`src/rtl/stage_mem_wb_lsu.sv`:
```
// MEM/WB stage: load formatting, memory wait-state handling and registered write-back.
// A load that misses dm_rvalid parks its fields in WAIT until the data arrives.
module stage_mem_wb_lsu #(
  parameter int XLEN = 32,
  parameter int OFFW = $clog2(XLEN/8)
) (
  input  logic            clk,
  input  logic            rst_n,
  input  logic            ex_valid,
  output logic            ex_ready,
  input  logic            ex_mem_rd,
  input  logic [2:0]      ex_funct3,
  input  logic [OFFW-1:0] ex_offset,
  input  logic [4:0]      ex_rd_idx,
  input  logic [XLEN-1:0] ex_rd_data,
  input  logic            dm_rvalid,
  input  logic [XLEN-1:0] dm_rdata,
  output logic            wb_valid,
  output logic            wb_we,
  output logic [4:0]      wb_idx,
  output logic [XLEN-1:0] wb_data,
  output logic            ld_err,
  output logic [31:0]     stall_cnt
);

  typedef enum logic {IDLE, WAIT} state_t;

  typedef struct packed {
    logic [2:0]      f3;
    logic [OFFW-1:0] off;
    logic [4:0]      idx;
  } ld_t;

  state_t          state_q, state_d;
  ld_t             ld_q, ld_d;
  logic            v_d, we_d, err_d;
  logic [4:0]      idx_d;
  logic [XLEN-1:0] data_d;

  function automatic logic ld_bad(
    input logic [2:0]      f3,
    input logic [OFFW-1:0] off
  );
    logic bad;
    bad = 1'b0;
    unique case (f3)
      3'b000, 3'b100: bad = 1'b0;
      3'b001, 3'b101: bad = off[0];
      3'b010:         bad = |off[1:0];
      3'b110:         bad = (XLEN == 32) || (|off[1:0]);
      3'b011:         bad = (XLEN == 32) || (|off);
      default:        bad = 1'b1;
    endcase
    return bad;
  endfunction

  // Shift the addressed bytes down, then mask and fill the upper bits.
  function automatic logic [XLEN-1:0] ld_fmt(
    input logic [2:0]      f3,
    input logic [OFFW-1:0] off,
    input logic [XLEN-1:0] rdata
  );
    logic [XLEN-1:0] sh;
    logic [XLEN-1:0] m;
    logic            s;
    sh = rdata >> {off, 3'b000};
    m  = '1;
    s  = 1'b0;
    unique case (f3[1:0])
      2'b00: begin
        m = XLEN'(8'hFF);
        s = sh[7];
      end
      2'b01: begin
        m = XLEN'(16'hFFFF);
        s = sh[15];
      end
      2'b10: begin
        m = XLEN'(32'hFFFF_FFFF);
        s = sh[31];
      end
      default: begin
        m = '1;
        s = 1'b0;
      end
    endcase
    if (f3[2]) s = 1'b0;
    return (sh & m) | ({XLEN{s}} & ~m);
  endfunction

  assign ex_ready = (state_q == IDLE);

  always_comb begin
    state_d = state_q;
    ld_d    = ld_q;
    v_d     = 1'b0;
    err_d   = 1'b0;
    we_d    = wb_we;
    idx_d   = wb_idx;
    data_d  = wb_data;
    unique case (state_q)
      IDLE: begin
        if (ex_valid) begin
          if (!ex_mem_rd) begin
            v_d    = 1'b1;
            we_d   = (ex_rd_idx != 5'd0);
            idx_d  = ex_rd_idx;
            data_d = ex_rd_data;
          end else if (ld_bad(ex_funct3, ex_offset)) begin
            v_d    = 1'b1;
            err_d  = 1'b1;
            we_d   = 1'b0;
            idx_d  = ex_rd_idx;
            data_d = '0;
          end else if (dm_rvalid) begin
            v_d    = 1'b1;
            we_d   = (ex_rd_idx != 5'd0);
            idx_d  = ex_rd_idx;
            data_d = ld_fmt(ex_funct3, ex_offset, dm_rdata);
          end else begin
            ld_d.f3  = ex_funct3;
            ld_d.off = ex_offset;
            ld_d.idx = ex_rd_idx;
            state_d  = WAIT;
          end
        end
      end
      WAIT: begin
        if (dm_rvalid) begin
          v_d     = 1'b1;
          we_d    = (ld_q.idx != 5'd0);
          idx_d   = ld_q.idx;
          data_d  = ld_fmt(ld_q.f3, ld_q.off, dm_rdata);
          state_d = IDLE;
        end
      end
      default: state_d = IDLE;
    endcase
  end

  always_ff @(posedge clk or negedge rst_n) begin
    if (!rst_n) begin
      state_q   <= IDLE;
      ld_q      <= '0;
      wb_valid  <= 1'b0;
      wb_we     <= 1'b0;
      wb_idx    <= '0;
      wb_data   <= '0;
      ld_err    <= 1'b0;
      stall_cnt <= '0;
    end else begin
      state_q  <= state_d;
      ld_q     <= ld_d;
      wb_valid <= v_d;
      wb_we    <= we_d;
      wb_idx   <= idx_d;
      wb_data  <= data_d;
      ld_err   <= err_d;
      if (state_q == WAIT && !(&stall_cnt))
        stall_cnt <= stall_cnt + 32'd1;
    end
  end

endmodule

```
`config.mk`:
```
export PLATFORM = ihp-sg13g2
export DESIGN_NAME = stage_mem_wb_lsu
export DESIGN_NICKNAME = d
export VERILOG_FILES = /design/src/rtl/stage_mem_wb_lsu.sv
export SDC_FILE = /design/constraint.sdc
export NUM_CORES = 1
export LEC_CHECK = 0
export ABC_AREA = 1
export BUFFER_PORTS_ARGS = -buffer_cell sg13g2_buf_4
export CORE_ASPECT_RATIO = 1.4
export CORE_MARGIN = 22
export CORE_UTILIZATION = 61
export CTS_BUF_LIST = sg13g2_buf_4 sg13g2_buf_8
export DETAILED_ROUTE_END_ITERATION = 8
export GPL_ROUTABILITY_DRIVEN = 0
export HOLD_SLACK_MARGIN = 0.15
export PLACE_DENSITY_LB_ADDON = 0.15
export SETUP_SLACK_MARGIN = 0.05
export SLEW_MARGIN = 20
export SYNTH_ARGS = -nofsm -noshare
export SYNTH_HDL_FRONTEND = slang
export SYNTH_SLANG_ARGS = --single-unit
```
`constraint.sdc`:
```
create_clock -name clk -period 3.9 [get_ports clk]
set_clock_uncertainty 0.05 [all_clocks]
set_input_delay 0.195 -clock clk [delete_from_list [all_inputs] [get_ports clk]]
set_output_delay 0.195 -clock clk [all_outputs]
set_load 0.005 [all_outputs]
```
==> results of run 1 <==
==> worst max-delay path by stage <==
stage / start / end / cells after the start
finish: stall_cnt[0]$_DFFE_PN0P_ / stall_cnt[22]$_DFFE_PN0P_ / 17
global placement: stall_cnt[0]$_DFFE_PN0P_ / stall_cnt[18]$_DFFE_PN0P_ / 17
CTS: stall_cnt[0]$_DFFE_PN0P_ / stall_cnt[22]$_DFFE_PN0P_ / 17
global route: stall_cnt[0]$_DFFE_PN0P_ / stall_cnt[22]$_DFFE_PN0P_ / 17
floorplan: stall_cnt[0]$_DFFE_PN0P_ / stall_cnt[27]$_DFFE_PN0P_ / 19
detailed placement: stall_cnt[0]$_DFFE_PN0P_ / stall_cnt[22]$_DFFE_PN0P_ / 17
==> layout make-up <==
| class | count | area, um2 | area share (%) |
|---|---|---|---|
| clock buffer | 17 | 401 | 3.05 |
| clock inverter | 13 | 70.8 | 0.539 |
| inverter | 96 | 524 | 3.99 |
| multi-input combinational | 569 | 5130 | 39.1 |
| sequential | 83 | 4070 | 31.0 |
| timing repair buffer | 240 | 2940 | 22.4 |
==> placed cells by master (no fill, tap or decap) <==
master / count
a21o_1: 9
a21oi_1: 71
a221oi_1: 4
a22oi_1: 11
and2_1: 1
buf_1: 78
buf_4: 151
buf_8: 17
dfrbpq_1: 83
dlygate4sd3_1: 11
inv_1: 108
inv_2: 1
mux2_1: 8
nand2_1: 142
nand2_2: 6
nand2b_1: 20
nand3_1: 38
nand3b_1: 1
nand4_1: 5
nor2_1: 49
nor2_2: 1
nor2b_1: 8
nor2b_2: 2
nor3_1: 12
nor3_2: 4
nor4_1: 1
o21ai_1: 157
xnor2_1: 16
xor2_1: 3
==> routing by layer <==
layer | up-vias | share of wire [%] | track usage (%) | routed length [um]
Metal3 | 425 | 38 | 16.6 | 10600
Metal2 | 2956 | 51 | 34.0 | 14100
Metal1 | 3126 | - | - | -
Metal4 | 6 | 11 | 1.74 | 2930
Metal5 | - | 0.069 | 0 | 19
==> flip-flops by register name, summed over array words and instances, names as in the netlist <==
register / cells
wb_valid: 1
wb_data: 32
ld_q: 10
stall_cnt: 32
wb_we: 1
wb_idx: 5
ld_err: 1
state_q: 1
==> worst max-delay path, cell delays in order (launching register included) <==
cell and delay, ps:
dfrbpq_1 230, nand2_2 90, nor3_2 160, nand4_1 300, nor3_2 230, nand4_1 170
nor3_1 120, nand4_1 110, nor3_1 100, nand4_1 160, nor3_1 220, nand2_1 120
nand2_1 80, buf_1 150, buf_1 200, buf_1 200, nand2_1 100, o21ai_1 60
==> cells in the mapped netlist (all sizes together), types with 3 or more instances <==
| cell type | n |
|---|---|
| xnor2 | 16 |
| nand3 | 38 |
| o21ai | 157 |
| nand4 | 5 |
| a22oi | 11 |
| nor3 | 16 |
| dfrbpq | 83 |
| a21oi | 71 |
| nand2 | 148 |
| inv | 96 |
| mux2 | 8 |
| a221oi | 4 |
| xor2 | 3 |
| buf | 53 |
| nor2b | 10 |
| nand2b | 20 |
| a21o | 9 |
| nor2 | 50 |
==> report_power, final <==
part	internal [mW]	switching, mW
clock network	0.327	0.240
registers	1.30	0.0568
logic	0.252	0.299
total	1.88	0.596
==> logic make-up after synthesis <==
kind of cell,after synthesis,synth area share (%)
multiplexers,8,1.43
AND/OR/NAND/NOR,290,23.2
buffers and inverters,149,9.14
AO/OA/AOI/OAI,252,23.3
XOR/XNOR,19,2.73
flip-flops,83,40.2
==> metrics by stage <==
| stage | util (%) | hold slack [ps] |
|---|---|---|
| 3_5_place_dp | 76.1 | 233 |
| 3_3_place_gp | 76.1 | 233 |
| 2_1_floorplan | - | 216 |
| 6_report | 80.0 | 180 |
| 5_1_grt | 80.0 | 160 |
| 4_1_cts | 80.0 | 174 |
==> impl_metrics.py, run 1 <==
metrics = {
    "outcome": {
        "status": "finished with violations",
        "violations": "fanout limit",
    },
    "pwr": {
        "ir_drop_mv": 2.68,
        "power_mw": 2.48,
        "p_leak_nw": 305,
        "p_per_area_nw_per_um2": 189,
    },
    "clock_tree": {
        "numClockSinks": 83,
        "cts_buffers": 17,
        "postCtsResizedCells": 0,
        "holdBufCountCts": 11,
        "cts.clk_slew.worst_paths_ps": 30,
        "clockBufferDepth": 2,
        "insertion_delay_ps": 230,
        "postCtsSetupBuffers": 0,
        "cts_tree": "built",
        "cts.htree.levels": 4,
        "cts_root_buf": "buf_8",
    },
    "sta": {
        "finalSetupViolations": 0,
        "slew-limit-headroom_pct": 82.8,
        "finalHoldViolations": 0,
        "timing.fmax_mhz": 334,
        "period_needed_ps": 2990,
        "finalCritPeriodShare_pct": 76.7,
        "worstMarginPinSlew_ps": 430,
        "drv_fanout": 1,
        "tns_ps": 0,
        "rsz0062_at_grt": "false",
        "setup_ws_ps": 910,
        "slew_viol_final": 0,
    },
    "synth": {
        "synth_cell_type_count": 27,
        "yosysSeqAreaShare_pct": 40.2,
        "synthFlopType": "dfrbpq_1",
        "synth_top_area_share_pct": 40.2,
        "avgSynthCellArea_um2": 12.6,
        "synthTopCellsByArea": "dfrbpq_1 (40%), o21ai_1 (14%), nand2_1 (10%), a21oi_1 (6.4%), inv_1 (5.1%)",
        "synthCells": 801,
        "syn_area_um2": 10100,
        "ys_ff_latch": 83,
        "ys_warn_count": 1,
        "synth_nets": 880,
        "synth_top_area_cell": "dfrbpq_1",
    },
    "cells_and_area": {
        "fill_cells": 708,
        "design_area_um2": 13100,
        "nNetsFinal": 1086,
        "syn_to_final_growth_pct": 29.7,
        "diodes": 0,
        "finalNonFillerCells": 1018,
        "drive_gt1_share_pct": 17.9,
    },
    "worst_hold_path": {
        "hold_depth": 3,
        "hp-start": "ex_rd_idx[2]",
        "worst_hold_path.endpoint": "ld_q[2]$_DFFE_PN0P_",
        "hp-class": "primary input to register",
    },
    "grt": {
        "grt_max_degree": 17,
        "antenna_found_initial": 0,
        "grt_pass1_vias": 6082,
        "grt_pass1_wl_mm": 42.4,
        "grt_overflow_total": 0,
        "track_usage_pct": 12.5,
    },
    "floorplan": {
        "rows": 40,
        "die_area_um2": 30000,
        "core_area_um2": 16400,
        "io_pins": 152,
        "die_w_um": 153,
        "fp.dieH_um": 196,
        "taps": 0,
        "start_util_pct": 61.7,
    },
    "routing": {
        "avgRoutedWirePerCell_um": 27.2,
        "vias": 6513,
        "viasPerCell": 6.40,
        "antenna_left": 0,
        "drtIter0Drc": 693,
        "routed_wl_mm": 27.7,
        "drc": 0,
        "drtPass1Iterations": 4,
    },
    "place": {
        "place_inst": 977,
        "port_buffers": 151,
        "placed_area_um2": 12500,
        "dp_slack_ps": 963,
        "place_hpwl_mm": 22.5,
    },
    "setup_path": {
        "crit_path_start_kind": "register",
        "crit_required_ps": 3950,
        "r2r_end": "stall_cnt[22]$_DFFE_PN0P_",
        "cp_max_fo": 8,
        "r2r_slack_ps": 910,
        "r2r_start": "stall_cnt[0]$_DFFE_PN0P_",
        "cp-end-kind": "register",
        "arrival_ps": 3040,
        "reg2reg_depth": 17,
        "crit_type": "register to register",
    },
    "flow_run": {
        "cap_violations": 0,
    },
}
No activity file was read; power rests on OpenSTA's default activity.
==> run 2, diff against run 1 <==
Settings changed: CORE_UTILIZATION 61 to 51.
Clock period 3.9 ns to 2.75 ns, I/O delays scaled along.
==> run 2 against run 1 <==
- the run still ends with fanout limit unresolved
- register-to-register slack got worse by 720 ps
- highest routed layer unchanged
- final area increased by 1.6%
- critical path type unchanged
- count of clock-buffer cells in the layout is the same
- final cell count rose by 1.8%
- critical path depth increased by 2
- routed wire length grew 1.4%
==> impl_metrics.py, run 2 (same netlist as run 1, synthesis figures left out) <==
metrics = {
    "floorplan": {
        "io_pins": 152,
        "die_area_um2": 34400,
        "core_area_um2": 19300,
        "fp.dieH_um": 211,
        "die_w_um": 163,
        "start_util_pct": 52.5,
        "taps": 0,
        "rows": 43,
    },
    "setup_path": {
        "crit_path_start_kind": "register",
        "crit_type": "register to register",
        "cp_max_fo": 6,
        "crit_path_max_incr_delay_ps": 210,
        "arrival_ps": 2630,
        "cp_cell_sequence": "nand2_2 > nor3_2 > nand4_1 > nor3_2 > nand2_2 > nor2b_2 > nand2_2 > nor3_2 > nand3_1 > nor2_2 > nand2_2 > nor2b_2 > nand3_1 > nor3_2 > nand2_1 > nand2_1 > nand2_1 > nand2_1 > nand2_2",
        "cp_slowest_cell": "dfrbpq_2",
        "crit_required_ps": 2810,
        "cp-end-kind": "register",
        "crit_top_cell": "nand2_2",
    },
    "place": {
        "dp_slack_ps": 164,
        "port_buffers": 151,
        "placed_area_um2": 12600,
        "place_hpwl_mm": 23.0,
    },
    "cells_and_area": {
        "multiInputGateArea_um2": 5140,
        "design_area_um2": 13300,
        "layout_commonest_cell": "o21ai_1",
        "regArea_um2": 4070,
        "syn_to_final_growth_pct": 31.8,
        "nNetsFinal": 1104,
        "fill_cells": 974,
        "drive_gt1_share_pct": 18.3,
        "final_cell_mix": "o21ai_1 (157), buf_4 (151), nand2_1 (142), inv_1 (108), buf_1 (88)",
        "diodes": 0,
        "top_regs": "stall_cnt x32, wb_data x32, ld_q x10",
    },
    "outcome": {
        "violations": "fanout limit",
        "status": "finished with violations",
    },
    "sta": {
        "hold_ws_ps": 162,
        "finalHoldViolations": 0,
        "setup_ws_ps": 186,
        "drv_fanout": 1,
        "finalSetupViolations": 0,
        "finalCritPeriodShare_pct": 93.2,
        "tns_ps": 0,
        "timing.fmax_mhz": 390,
        "slew-limit-headroom_pct": 81.8,
        "slew_viol_final": 0,
        "period_needed_ps": 2560,
        "worstMarginPinSlew_ps": 456,
    },
    "grt": {
        "grt_max_degree": 17,
        "grt_pass1_vias": 6166,
        "grt_overflow_total": 0,
        "antenna_found_initial": 0,
        "grt_pass1_wl_mm": 42.4,
        "track_usage_pct": 10.9,
    },
    "flow_run": {
        "cap_violations": 0,
    },
    "routing": {
        "routed_wl_mm": 28.1,
        "drtIter0Drc": 511,
        "drc": 0,
        "viasPerCell": 6.27,
        "antenna_left": 0,
        "avgRoutedWirePerCell_um": 27.1,
        "vias": 6492,
        "drtPass1Iterations": 5,
    },
    "clock_tree": {
        "numClockSinks": 83,
        "cts_tree": "built",
        "clockBufferDepth": 2,
        "insertion_delay_ps": 230,
        "cts_root_buf": "buf_8",
        "cts_buffers": 17,
        "cts.htree.levels": 4,
        "cts.clk_slew.worst_paths_ps": 30,
    },
    "pwr": {
        "p_per_area_nw_per_um2": 264,
        "ir_drop_mv": 12.0,
        "p_leak_nw": 462,
    },
    "worst_hold_path": {
        "hp-class": "primary input to register",
    },
}
==> run 2: cell count changes in the layout (fill, tap and decap cells not counted) <==
cell | previous run | this run
buf_2 | 0 | 3
nor3_1 | 12 | 11
buf_8 | 17 | 19
dfrbpq_1 | 83 | 81
nor3_2 | 4 | 5
dlygate4sd3_1 | 11 | 14
dfrbpq_2 | 0 | 2
buf_1 | 78 | 88
==> run 2: repair_timing <==
action / 4_1_cts / 5_1_grt
gates resized for setup: 0 / 3
setup buffers: 0 / 10
endpoints found under the hold margin: 16 / 0
setup endpoints to repair: 0 / 19
hold buffers: 14 / 0
==> run 2: final timing paths <==
path	depth (start not counted)	slack (ps)	start	end
min in group asynchronous	2	440	rst_n	wb_data[13]$_DFFE_PN0P_
max in group asynchronous	5	1440	rst_n	stall_cnt[2]$_DFFE_PN0P_
worst max register to register	19	190	stall_cnt[0]$_DFFE_PN0P_	stall_cnt[27]$_DFFE_PN0P_
worst min-delay path	5	160	ex_rd_data[18]	wb_data[18]$_DFFE_PN0P_
worst min register to register	2	250	wb_data[6]$_DFFE_PN0P_	wb_data[6]$_DFFE_PN0P_
worst max-delay path	19	190	stall_cnt[0]$_DFFE_PN0P_	stall_cnt[27]$_DFFE_PN0P_
==> run 2: routing by layer <==
layer,global-route usage (%),up-vias,wire [um]
Metal4,0.927,2,2160
Metal5,0,-,20
Metal2,28.4,2975,14200
Metal1,-,3171,-
Metal3,15.8,344,11600
==> run 2: cell type report <==
| type | instances | area share, % |
|---|---|---|
| clock buffer | 17 | 3.01 |
| clock inverter | 13 | 0.531 |
| timing repair buffer | 258 | 23.5 |
| inverter | 96 | 3.93 |
| sequential | 83 | 30.5 |
| multi-input combinational | 569 | 38.5 |
==> run 2: worst max-delay path: cells and delay by family (launching register included) <==
family | cells | cell delay [ps]
flip-flops | 1 | 210
AND/OR/NAND/NOR | 19 | 2180
==> run 2: power by group <==
part	switching (mW)	internal (mW)	total [mW]
registers	0.0818	1.85	1.93
clock network	0.341	0.464	0.805
logic	0.424	0.366	0.790
==> run 2: stage by stage <==
step	std cells	power, mW	util [%]
global route	1036	3.68	69.2
finish	1036	3.53	69.2
CTS	1026	3.54	68.8
floorplan	801	2.30	-
global placement	982	2.70	65.1
detailed placement	982	2.72	65.1
==> run 3, diff against run 2 <==
Settings changed: SETUP_SLACK_MARGIN 0.05 to 0.2.
==> run 3 against run 2 <==
- the flow still finishes with violations (fanout limit)
- final area grew 0.35%
- final cell count increased by 0.58%
- power increased by 0.18%
- register-to-register slack improved by 120 ps
- global-route usage about the same
- worst hold slack hardly changed
- core utilization is 0.24 points higher
- sequential share of layout area shrank 0.11 points
- largest power group unchanged
==> impl_metrics.py, run 3 (same netlist as run 1, synthesis figures left out) <==
metrics = {
    "cells_and_area": {
        "nNetsFinal": 1110,
        "top_regs": "stall_cnt x32, wb_data x32, ld_q x10",
        "syn_to_final_growth_pct": 32.2,
        "final_cell_mix": "o21ai_1 (157), buf_4 (151), nand2_1 (142), inv_1 (108), buf_1 (92)",
        "design_area_um2": 13400,
        "drive_gt1_share_pct": 18.4,
        "diodes": 0,
        "final_util_pct": 69.4,
        "layout_commonest_cell": "o21ai_1",
    },
    "floorplan": {
        "core_area_um2": 19300,
        "start_util_pct": 52.5,
        "die_w_um": 163,
        "io_pins": 152,
        "die_area_um2": 34400,
        "rows": 43,
        "fp.dieH_um": 211,
        "taps": 0,
    },
    "routing": {
        "antenna_left": 0,
        "drtPass1Iterations": 4,
        "avgRoutedWirePerCell_um": 27.1,
        "viasPerCell": 6.27,
        "drc": 0,
        "routed_wl_mm": 28.2,
        "vias": 6532,
        "drtIter0Drc": 525,
    },
    "pwr": {
        "p_leak_nw": 461,
        "ir_drop_mv": 12.0,
        "power_mw": 3.53,
        "p_per_area_nw_per_um2": 264,
    },
    "sta": {
        "finalHoldViolations": 0,
        "timing.fmax_mhz": 409,
        "tns_ps": 0,
        "slew_viol_final": 0,
        "finalSetupViolations": 0,
        "rsz0062_at_grt": "false",
        "worstMarginPinSlew_ps": 414,
        "drv_fanout": 1,
        "slew-limit-headroom_pct": 83.5,
        "finalCritPeriodShare_pct": 89.0,
        "period_needed_ps": 2450,
    },
    "setup_path": {
        "crit_path_max_incr_delay_ps": 210,
        "crit_type": "register to register",
        "arrival_ps": 2510,
        "crit_top_cell": "nand2_2",
        "path_buf_inv": 0,
        "crit_path_start_kind": "register",
        "cp_max_fo": 6,
        "cp_top_family": "simple AND/OR/NAND/NOR gates",
        "reg2reg_depth": 19,
        "r2r_slack_ps": 300,
        "crit_required_ps": 2810,
        "critical_path_cell_count": 19,
        "cp_slowest_cell": "dfrbpq_2",
        "cp_cell_sequence": "nand2_2 > nor3_2 > nand4_1 > nor3_2 > nand2_2 > nor2b_2 > nand2_2 > nor3_2 > nand3_1 > nor2_2 > nand2_2 > nor2b_2 > nand3_1 > nor3_2 > nand2_1 > nand2_1 > nand2_1 > nand2_1 > nand2_2",
        "cp-end-kind": "register",
    },
    "clock_tree": {
        "cts_root_buf": "buf_8",
        "cts_buffers": 17,
        "cts.clk_slew.worst_paths_ps": 30,
        "cts_tree": "built",
        "cts.htree.levels": 4,
        "insertion_delay_ps": 230,
        "numClockSinks": 83,
        "clockBufferDepth": 2,
    },
    "place": {
        "place_hpwl_mm": 23.0,
        "port_buffers": 151,
        "placed_area_um2": 12600,
    },
    "worst_hold_path": {
        "hp-class": "primary input to register",
        "hold_depth": 5,
    },
    "flow_run": {
        "cap_violations": 0,
    },
    "grt": {
        "track_usage_pct": 10.9,
        "grt_pass1_wl_mm": 42.4,
        "grt_pass1_vias": 6168,
        "antenna_found_initial": 0,
        "grt_overflow_total": 0,
        "grt_max_degree": 17,
    },
    "outcome": {
        "status": "finished with violations",
        "violations": "fanout limit",
    },
}
==> run 3: cell types whose count changed in the layout (fill, tap and decap cells not counted) <==
cell,previous run,this run
buf_1,88,92
buf_2,3,5
==> run 3: final timing paths <==
kind,from,end
worst max-delay path,stall_cnt[0]$_DFFE_PN0P_,stall_cnt[27]$_DFFE_PN0P_
worst min-delay path,ex_rd_data[18],wb_data[18]$_DFFE_PN0P_
worst max register to register,stall_cnt[0]$_DFFE_PN0P_,stall_cnt[27]$_DFFE_PN0P_
worst min register to register,wb_data[6]$_DFFE_PN0P_,wb_data[6]$_DFFE_PN0P_
max in group asynchronous,rst_n,stall_cnt[2]$_DFFE_PN0P_
min in group asynchronous,rst_n,wb_data[13]$_DFFE_PN0P_
==> run 3: power breakdown <==
group | switching (mW) | internal (mW)
combinational | 0.426 | 0.368
sequential | 0.0821 | 1.85
clock | 0.342 | 0.464
total | 0.851 | 2.68
==> run 3: timing repair <==
action,CTS,global route
endpoints found under the setup margin,4,25
pin swaps,2,11
hold endpoints to repair,16,0
hold buffers,14,0
resized for setup,0,5
setup buffers,2,14
==> run 3: metal layers <==
layer	vias up	GRT usage, %	wire length (um)
Metal2	3003	28.4	14300
Metal1	3187	-	-
Metal5	-	0	45
Metal4	7	0.927	2200
Metal3	335	15.8	11700
==> run 3: worst reg2reg max path, delay by kind of cell (launching register included) <==
family | cells | stage delay, ps
flops | 1 | 210
simple gates | 19 | 2060
==> run 3: final cells by class <==
cell class,instances,area [um2]
Clock buffer,17,401
Clock inverter,13,70.8
Fill cell,967,5890
Timing Repair Buffer,264,3180
Inverter,96,524
Multi-Input combinational cell,569,5140
Sequential cell,83,4070
==> run 3: per-stage QoR <==
stage / setup WS [ps] / hold WS (ps) / std cells
5_1_grt: 128 / 151 / 1042
3_5_place_dp: 164 / 244 / 982
2_1_floorplan: 457 / 161 / 801
3_3_place_gp: 307 / 234 / 982
6_report: 304 / 163 / 1042
4_1_cts: 203 / 151 / 1028
